## src/rtl/seqdet_stream_ctrl.sv

```systemverilog
// Stream controller for the bit-serial sequence detector: serializes handshaked words,
// programs pattern/length and counts hits. Define SEQDET_CTRL_LSB_FIRST_EN for LSB-first serialization.
module seqdet_stream_ctrl #(
  parameter int          DATA_W      = 8,
  parameter int          CNT_W       = 8,
  parameter logic [3:0]  RST_PATTERN = 4'b1011,
  parameter logic [2:0]  RST_LEN     = 3'd4
) (
  input  logic              clk,
  input  logic              rst_n,
  input  logic              ena,
  input  logic              cfg_we,
  input  logic [3:0]        cfg_pattern,
  input  logic [2:0]        cfg_len,
  output logic              cfg_err,
  input  logic [DATA_W-1:0] in_data,
  input  logic              in_valid,
  output logic              in_ready,
  output logic              det_bit,
  output logic              det_step,
  output logic              det_clear,
  input  logic              det_hit,
  output logic [3:0]        pat_out,
  output logic [2:0]        len_out,
  output logic              hit_pulse,
  output logic [CNT_W-1:0]  hit_count,
  input  logic              cnt_clr,
  output logic              busy
);

  localparam int              IDX_W    = (DATA_W > 1) ? $clog2(DATA_W) : 1;
  localparam logic [IDX_W-1:0] IDX_LAST = IDX_W'(DATA_W - 1);

  typedef enum logic [1:0] {IDLE, CLEAR, SHIFT} state_t;

  state_t             state_q, state_d;
  logic [DATA_W-1:0]  sreg_q, sreg_d;
  logic [IDX_W-1:0]   idx_q, idx_d;
  logic [3:0]         pat_q, pat_d;
  logic [2:0]         len_q, len_d;
  logic [CNT_W-1:0]   cnt_q, cnt_d;
  logic               samp_q, samp_d;
  logic               pulse_q, pulse_d;
  logic               err_q, err_d;

  logic is_idle, in_shift, last_bit, cfg_ok, accept, hit;

  function automatic logic [CNT_W-1:0] sat_inc(input logic [CNT_W-1:0] v);
    return (&v) ? v : v + 1'b1;
  endfunction

  function automatic logic len_legal(input logic [2:0] l);
    return (l != 3'd0) && (l <= 3'd4);
  endfunction

  assign is_idle  = (state_q == IDLE);
  assign in_shift = (state_q == SHIFT);
  assign last_bit = (idx_q == IDX_LAST);
  assign cfg_ok   = is_idle & len_legal(cfg_len);
  // A config strobe in IDLE owns the cycle, so the word waits.
  assign in_ready = ena & ((is_idle & ~cfg_we) | (in_shift & last_bit));
  assign accept   = in_valid & in_ready;
  assign hit      = samp_q & det_hit;

`ifdef SEQDET_CTRL_LSB_FIRST_EN
  assign det_bit  = in_shift & sreg_q[0];
`else
  assign det_bit  = in_shift & sreg_q[DATA_W-1];
`endif
  assign det_step  = ena & in_shift;
  assign det_clear = ena & (state_q == CLEAR);
  assign hit_pulse = ena & pulse_q;
  assign cfg_err   = ena & err_q;
  assign busy      = ~is_idle;
  assign pat_out   = pat_q;
  assign len_out   = len_q;
  assign hit_count = cnt_q;

  always_comb begin
    state_d = state_q;
    sreg_d  = sreg_q;
    idx_d   = idx_q;
    pat_d   = pat_q;
    len_d   = len_q;
    cnt_d   = cnt_q;
    samp_d  = samp_q;
    pulse_d = pulse_q;
    err_d   = err_q;
    if (ena) begin
      // Stage boundary: the step flag lines det_hit up one cycle after the detector advanced.
      samp_d  = in_shift;
      pulse_d = hit;
      err_d   = cfg_we & ~cfg_ok;
      if (cnt_clr)  cnt_d = '0;
      else if (hit) cnt_d = sat_inc(cnt_q);
      case (state_q)
        IDLE: begin
          if (cfg_we && cfg_ok) begin
            pat_d   = cfg_pattern;
            len_d   = cfg_len;
            state_d = CLEAR;
          end
        end
        CLEAR: state_d = IDLE;
        SHIFT: begin
`ifdef SEQDET_CTRL_LSB_FIRST_EN
          sreg_d = sreg_q >> 1;
`else
          sreg_d = sreg_q << 1;
`endif
          idx_d = idx_q + 1'b1;
          if (last_bit) state_d = IDLE;
        end
        default: state_d = IDLE;
      endcase
      if (accept) begin
        sreg_d  = in_data;
        idx_d   = '0;
        state_d = SHIFT;
      end
    end
  end

  always_ff @(posedge clk) begin
    if (!rst_n) begin
      state_q <= IDLE;
      idx_q   <= '0;
      pat_q   <= RST_PATTERN;
      len_q   <= RST_LEN;
      cnt_q   <= '0;
      samp_q  <= 1'b0;
      pulse_q <= 1'b0;
      err_q   <= 1'b0;
    end else begin
      state_q <= state_d;
      idx_q   <= idx_d;
      pat_q   <= pat_d;
      len_q   <= len_d;
      cnt_q   <= cnt_d;
      samp_q  <= samp_d;
      pulse_q <= pulse_d;
      err_q   <= err_d;
    end
  end

  // Word data needs no reset: it is only observed while SHIFT, which requires a fresh load.
  always_ff @(posedge clk) begin
    sreg_q <= sreg_d;
  end

endmodule

```

## config.mk

```make
export PLATFORM = ihp-sg13g2
export DESIGN_NAME = seqdet_stream_ctrl
export DESIGN_NICKNAME = d
export VERILOG_FILES = /design/src/rtl/seqdet_stream_ctrl.sv
export SDC_FILE = /design/constraint.sdc
export NUM_CORES = 1
export LEC_CHECK = 0
export BUFFER_PORTS_ARGS = -buffer_cell sg13g2_buf_2
export CAP_MARGIN = 20
export CELL_PAD_IN_SITES_DETAIL_PLACEMENT = 1
export CELL_PAD_IN_SITES_GLOBAL_PLACEMENT = 1
export CORE_MARGIN = 24
export CORE_UTILIZATION = 37
export DETAILED_ROUTE_END_ITERATION = 7
export PLACE_DENSITY = 0.71
export SETUP_SLACK_MARGIN = 0.15
export SLEW_MARGIN = 10
export SYNTH_ARGS = -nofsm -noshare
export SYNTH_HDL_FRONTEND = slang
export SYNTH_SLANG_ARGS = --single-unit
```

## constraint.sdc

```tcl
create_clock -name clk -period 2.2 [get_ports clk]
set_clock_uncertainty 0.05 [all_clocks]
set_input_delay 0.33 -clock clk [delete_from_list [all_inputs] [get_ports clk]]
set_output_delay 0.33 -clock clk [all_outputs]
set_load 0.01 [all_outputs]
```

==> results.cfg, run 1 <==
[synthesis]
synth-seq-area-share_pct = 52.4
avgSynthCellArea_um2 = 17.4
synth_top_area_cell = dfrbpq_1
ys_top_cells_by_area = dfrbpq_1, mux2_1, o21ai_1
ys.flop_type = dfrbpq_1
postSynthCellCount = 167
synth_top_area_share_pct = 52.4
synth_mux_area_share_pct = 8.77
ys_ff_latch = 31
synth.cell_area_um2 = 2900
synth_xor_area_share_pct = 1.00
synthTopCellsByCount = dfrbpq_1, o21ai_1, mux2_1, nand2_1, nor2_1
synthSimpleGateAreaFrac_pct = 23.9
synth_cell_types = 30
synth-compound-area-share_pct = 9.76
synth_comb_area_leader = simple AND/OR/NAND/NOR gates
yosysMostFrequentCell = dfrbpq_1
yosysWarningCount = 1

[final_layout]
design_area_um2 = 3620
diodes = 0
syn2layout_area_growth_pct = 25.0
nets = 274
drive_above_1_share_pct = 22.3

[clocking]
cts_buffers = 9
cts_setup_buffers = 0
path_clk_slew_ns = 0.04
cts_sinks = 31
root_buffer = buf_4
cts_resized = 0
cts_tree = done
clock_path_buffers = 2
clk_latency_ns = 0.22
cts_hold_buffers = 0
h-tree-depth = 3

[grt]
grt_pass1_vias = 1507
globalRoute.busiestLayer = Metal2
use_metal4_pct = 0
grt_usage_pct = 4.68
grt_use_metal2_pct = 11.3
grt_remaining_overflow = 0
grt_pass1_wl_um = 9430
antenna_found_initial = 0
use_metal3_pct = 7.84
grt_start_max_net_pins = 9

[power_and_ir_drop]
clkPwrFrac_pct = 22.8
power_density_nw_per_um2 = 344
swShare_pct = 16.3
p_comb_share_pct = 9.7
leakage_nw = 223
seqPwrFrac_pct = 67.5
irDropWorstVdd_v = 0.00213
p_sw_mw = 0.203
power_mw = 1.25
p_int_mw = 1.04

[job]
drv_cap = 0

[place]
numPortBuffers = 43
place_congestion = 0.494
dpl-instance-area_um2 = 3490
dp_hpwl_um = 4740

[worst_setup_path]
critPathLaunchType = flip-flop
critPathArrivalTime_ns = 1.05
rr_worst_depth = 6
rrSetupSlack_ns = 0.84
rr_endpoint = pat_out[3]
path_max_fanout = 7
required_ns = 1.82
worstSetupPathType = flip-flop to output pin
r2r_start = state_q[1]
end_kind = output pin

[sta]
max_freq_mhz = 697
hold_viol_final = 0
post-route-min-period_ns = 1.43
drv_fanout = 0
fin_tns_setup_ns = 0
finalSetupViolCount = 0
finalCritPeriodShare_pct = 65.2
worstMarginPinSlew_ns = 0.384
rsz0062_at_grt = no
slew_violations = 0
holdWs_ns = 0.233
max-slew-margin-rel_pct = 84.7

[floorplanning]
taps = 0
initial_core_util_pct = 39.5
fp-row-count = 22
die_w_um = 136
coreArea_um2 = 7340
die_h_um = 136
io-pin-count = 44
die_area_um2 = 18600

[drt]
viasPerCell = 5.26
final_antenna_net_count = 0
wl_per_cell_um = 23.4
routed_wirelength_um = 5870
drt_iter0_drc = 51
num_vias = 1321
dr.pass1.iters = 4
drc_errors = 0

[worst_hold_path]
holdCritStartpoint = cfg_pattern[2]
hp-class = primary input to flip-flop
holdPathStages = 3
holdPathEnd = pat_out[2]

[outcome]
status = completed
-- cell type report --
type,count,area [um^2]
Fill cell,528,3720
Sequential cell,31,1520
Multi-Input combinational cell,121,1260
Timing Repair Buffer,49,434
Tie cell,31,225
Clock buffer,9,131
Inverter,9,49.0
Clock inverter,1,5.44
-- cell usage in the layout, fill, tap and decap left out, types with 2 or more instances in the layout --
cell,instances
buf_2,43
dfrbpq_1,31
tiehi,31
o21ai_1,16
nand2_1,14
nor2_1,14
mux2_1,14
inv_1,10
a21oi_1,10
nand3_1,9
buf_4,9
nor2b_1,7
buf_1,6
nand4_1,5
nor3_1,5
and2_1,5
and4_1,3
nand2b_1,3
a22oi_1,3
nand3b_1,2
and3_1,2
xor2_1,2
-- logic make-up after synthesis --
family	count (synthesis)
muxes	14
xor gates and xnor gates	2
DFF	31
AOI/OAI and AO/OA	30
buffers and inverters	14
other	1
and+or+nand+nor	75
-- worst max-delay path by stage --
stage          cells past startpoint  slack (ns)       start      endpoint
4_1_cts                            4        0.74  state_q[1]      det_step
3_5_place_dp                       6        0.67         ena  hit_count[6]
6_report                           4        0.77  state_q[1]      det_step
3_3_place_gp                       6        0.70         ena    pat_out[3]
2_1_floorplan                      5        1.11  cfg_len[0]    len_out[2]
5_1_grt                            4        0.65  state_q[1]      det_step
-- through the flow --
step	instances	setup WS, ns	util [%]
final	251	0.765	49.3
after global routing	251	0.647	49.3
after CTS	251	0.742	49.3
after detailed placement	241	0.669	47.5
after global placement	241	0.705	47.5
after floorplan	197	1.11	-
-- power by group through the flow --
stage / Combinational [mW] / Sequential [mW] / Clock, mW
6_report: 0.121 / 0.840 / 0.284
5_1_grt: 0.137 / 0.846 / 0.317
4_1_cts: 0.123 / 0.841 / 0.294
3_5_place_dp: 0.122 / 0.849 / 0
3_3_place_gp: 0.121 / 0.849 / 0
2_1_floorplan: 0.0864 / 0.845 / 0
-- sequential cells by signal, summed over array words and instances, names as in the netlist --
name,cells
err_q,1
hit_count,8
idx_q,3
len_out,3
pat_out,4
pulse_q,1
samp_q,1
sreg_q,8
state_q,2
-- routing by layer --
layer   share of wire (%)  wire length, um  vias to the layer above
Metal1                  -                -                      742
Metal2                 55             3200                      577
Metal3                 45             2630                        2
Metal4               0.65               38                        0
Metal5                  0                0                        -
-- worst max-delay path: stages (launching register included) --
cell      delay, ns
dfrbpq_1       0.20
buf_1          0.17
nand3b_1       0.29
inv_1          0.07
buf_2          0.09
No activity file was read; power rests on OpenSTA's default activity.
==> run 2, diff against run 1 <==
Settings changed: PLACE_DENSITY 0.71 to 0.74.
Clock period 2.2 ns to 1.2 ns, I/O delays scaled along.
==> results.cfg, run 2 (synthesized netlist as in run 1, its figures left out) <==
[power_and_ir_drop]
power_mw = 2.32
power_density_nw_per_um2 = 589
irDropWorstVdd_v = 0.00432
leakage_nw = 207

[job]
drv_cap = 0

[sta]
post-route-min-period_ns = 1.08
finalCritPeriodShare_pct = 90.2
slew_violations = 0
worstMarginPinSlew_ns = 0.171
hold_viol_final = 0
drv_fanout = 0
holdWs_ns = 0.0804
max_freq_mhz = 924
max-slew-margin-rel_pct = 93.2
fin_tns_setup_ns = 0
finalSetupViolCount = 0
rsz0062_at_grt = yes

[final_layout]
regArea_um2 = 1530
syn2layout_area_growth_pct = 35.7
multi_input_area_um2 = 1270
final_cell_mix = buf_2, tiehi, buf_1
fillerInstances = 518
drive_above_1_share_pct = 28.1
diodes = 0
final_common_cell = buf_2
final_util_pct = 53.5
nets = 301

[place]
numPortBuffers = 43
dp_hpwl_um = 5040
place_congestion = 0.505

[clocking]
clk_latency_ns = 0.22
cts_hold_buffers = 0
root_buffer = buf_4
cts_buffers = 9
clock_path_buffers = 2
h-tree-depth = 3
path_clk_slew_ns = 0.04
cts_sinks = 31
cts_tree = done

[floorplanning]
die_w_um = 136
taps = 0
die_h_um = 136
io-pin-count = 44
coreArea_um2 = 7340
fp-row-count = 22
initial_core_util_pct = 39.5
die_area_um2 = 18600

[worst_setup_path]
required_ns = 0.97
worstSetupPathType = flip-flop to output pin
critPathLaunchType = flip-flop
critPathArrivalTime_ns = 0.85
end_kind = output pin
path_max_fanout = 8

[drt]
final_antenna_net_count = 0
dr.pass1.iters = 4
num_vias = 1438
wl_per_cell_um = 23.5
drc_errors = 0
routed_wirelength_um = 6530
viasPerCell = 5.17
drt_iter0_drc = 64

[outcome]
status = completed

[grt]
grt_remaining_overflow = 0
grt_pass1_wl_um = 9960
grt_pass1_vias = 1582
antenna_found_initial = 0
grt_usage_pct = 4.97
grt_start_max_net_pins = 9

[worst_hold_path]
hp-class = primary input to flip-flop
## run 2: metrics by stage
step	area, um^2	setup WS (ns)	instances
global placement	3590	0.111	250
floorplan	3120	0.189	197
CTS	3760	0.104	264
finish	3930	0.118	278
global route	3930	0.0486	278
detailed placement	3590	0.0940	250
## run 2: what timing repair did
item	CTS	global route
pin swaps	3	7
setup buffers	4	14
gates resized for setup	3	19
setup endpoints to repair	8	22
## run 2: path summary, 6_finish.rpt
| kind | cells after the start | endpoint | slack [ns] | start |
|---|---|---|---|---|
| worst max-delay path | 4 | det_step | 0.12 | state_q[1] |
| worst min-delay path | 3 | pat_out[2] | 0.08 | cfg_pattern[2] |
| worst max register to register | 6 | pat_out[0] | 0.14 | state_q[0] |
| worst min register to register | 2 | pat_out[2] | 0.24 | pat_out[2] |
## run 2: layer usage
layer	GRT usage, %	part of all wire, %	up-vias	routed length, um
Metal5	0	0	-	0
Metal4	0	0.34	0	22
Metal3	8.41	45	12	2930
Metal2	11.9	55	628	3570
Metal1	-	-	798	-
## run 2: cell type report
class | instances | share of cell area, %
sequential | 31 | 39.0
inverter | 9 | 1.43
clock inverter | 1 | 0.138
timing repair buffer | 76 | 18.0
multi-input combinational | 121 | 32.3
tie | 31 | 5.72
clock buffer | 9 | 3.32
## run 2: worst max-delay path: stages, from the launching register on
cell and delay [ns]:
dfrbpq_2 0.23, nand3b_1 0.18, buf_8 0.13, inv_4 0.03, buf_8 0.06
## run 2: where the power goes
group / total [mW] / internal (mW) / switching (mW)
logic: 0.248 / 0.141 / 0.107
registers: 1.55 / 1.51 / 0.0354
clock network: 0.522 / 0.276 / 0.246
total: 2.32 / 1.93 / 0.388
==> run 3, diff against run 2 <==
Settings changed: BUFFER_PORTS_ARGS -buffer_cell sg13g2_buf_2 to not set, DONT_BUFFER_PORTS set to 1, PLACE_DENSITY 0.74 to 0.65.
==> results.cfg, run 3 (synthesized netlist as in run 1, its figures left out) <==
[grt]
grt_usage_pct = 4.85
grt_pass1_wl_um = 9420
grt_start_max_net_pins = 15
grt_pass1_vias = 1406
grt_remaining_overflow = 0
antenna_found_initial = 0

[sta]
finalSetupViolCount = 0
worstMarginPinSlew_ns = 0.343
rsz0062_at_grt = yes
setup_ws_ns = 0.188
max_freq_mhz = 989
post-route-min-period_ns = 1.01
max-slew-margin-rel_pct = 86.3
fin_tns_setup_ns = 0
drv_fanout = 0
slew_violations = 0
hold_viol_final = 0
finalCritPeriodShare_pct = 84.3

[drt]
viasPerCell = 5.54
drt_iter0_drc = 55
dr.pass1.iters = 4
drc_errors = 0
final_antenna_net_count = 0
num_vias = 1291
wl_per_cell_um = 27.5
routed_wirelength_um = 6410

[final_layout]
multi_input_area_um2 = 1280
fillerInstances = 517
syn2layout_area_growth_pct = 21.4
drive_above_1_share_pct = 12.4
final_cell_mix = tiehi, dfrbpq_1, buf_1
nets = 256
regArea_um2 = 1530
final-instance-count-excl-fill = 233
final_common_cell = tiehi
diodes = 0

[power_and_ir_drop]
power_mw = 2.26
power_density_nw_per_um2 = 643
irDropWorstVdd_v = 0.0125
leakage_nw = 232

[floorplanning]
io-pin-count = 44
die_w_um = 136
die_area_um2 = 18600
taps = 0
initial_core_util_pct = 39.5
coreArea_um2 = 7340
fp-row-count = 22
die_h_um = 136

[clocking]
clock_path_buffers = 2
clk_latency_ns = 0.22
cts_buffers = 9
root_buffer = buf_4
path_clk_slew_ns = 0.04
cts_tree = done
cts_sinks = 31
h-tree-depth = 3

[place]
dp_hpwl_um = 4900
dp_cells = 206
place_ws_ns = 0.0916
place_congestion = 0.479
numPortBuffers = 0

[worst_setup_path]
critPathArrivalTime_ns = 1.05
end_kind = flip-flop
critPathLaunchType = flip-flop
path_max_fanout = 5
required_ns = 1.24
worstSetupPathType = flip-flop to flip-flop

[job]
drv_cap = 0

[outcome]
status = completed

[worst_hold_path]
hp-class = primary input to flip-flop
## run 3: worst max-delay path, cell delays in order (launching register included)
cell	delay [ns]
dfrbpq_2	0.20
nand4_1	0.18
nor3_2	0.20
and4_1	0.21
nor3_2	0.04
## run 3: cell type report
class | instances | area share (%)
flip-flops and latches | 31 | 43.5
multi-input cells | 121 | 36.4
repair buffers | 31 | 8.46
tie cells | 31 | 6.40
clock buffers | 9 | 3.71
inverters | 9 | 1.44
clock inverters | 1 | 0.155
## run 3: path summary, 6_finish.rpt
path | slack, ns | depth (start not counted) | end | start
setup / recovery | 0.19 | 4 | hit_count[5] | samp_q
hold reg to reg | 0.25 | 2 | sreg_q[0] | sreg_q[0]
hold / removal | 0.01 | 2 | pat_out[2] | cfg_pattern[2]
setup reg to reg | 0.19 | 4 | hit_count[5] | samp_q
## run 3: timing repair
item | CTS | global route
gates resized for setup | 4 | 11
pin swaps | 3 | 5
hold buffers | 1 | 1
setup endpoints to repair | 15 | 17
setup buffers | 3 | 12
hold endpoints to repair | 4 | 2
cloned | 0 | 0
## run 3: metal layers
| metal | wire length [um] | track usage, % | part of all wire [%] | vias to the layer above |
|---|---|---|---|---|
| Metal5 | 0 | 0 | 0 | - |
| Metal4 | 36 | 0 | 0.56 | 0 |
| Metal3 | 2690 | 7.47 | 42 | 7 |
| Metal2 | 3680 | 12.5 | 57 | 571 |
| Metal1 | - | - | - | 713 |
## run 3: power by group
part | internal [mW] | total, mW | switching [mW]
Sequential | 1.51 | 1.55 | 0.0370
Combinational | 0.112 | 0.191 | 0.0794
Clock | 0.276 | 0.520 | 0.244
Total | 1.90 | 2.26 | 0.361
## run 3: per-stage QoR
| step | hold slack [ns] | utilization (%) | area [um^2] |
|---|---|---|---|
| finish | 0.0140 | 47.9 | 3520 |
| global route | 0.00152 | 47.9 | 3520 |
| CTS | 0.00277 | 45.9 | 3370 |
| detailed placement | 0.208 | 43.1 | 3160 |
| global placement | 0.206 | 43.1 | 3160 |
| floorplan | 0.227 | - | 3120 |
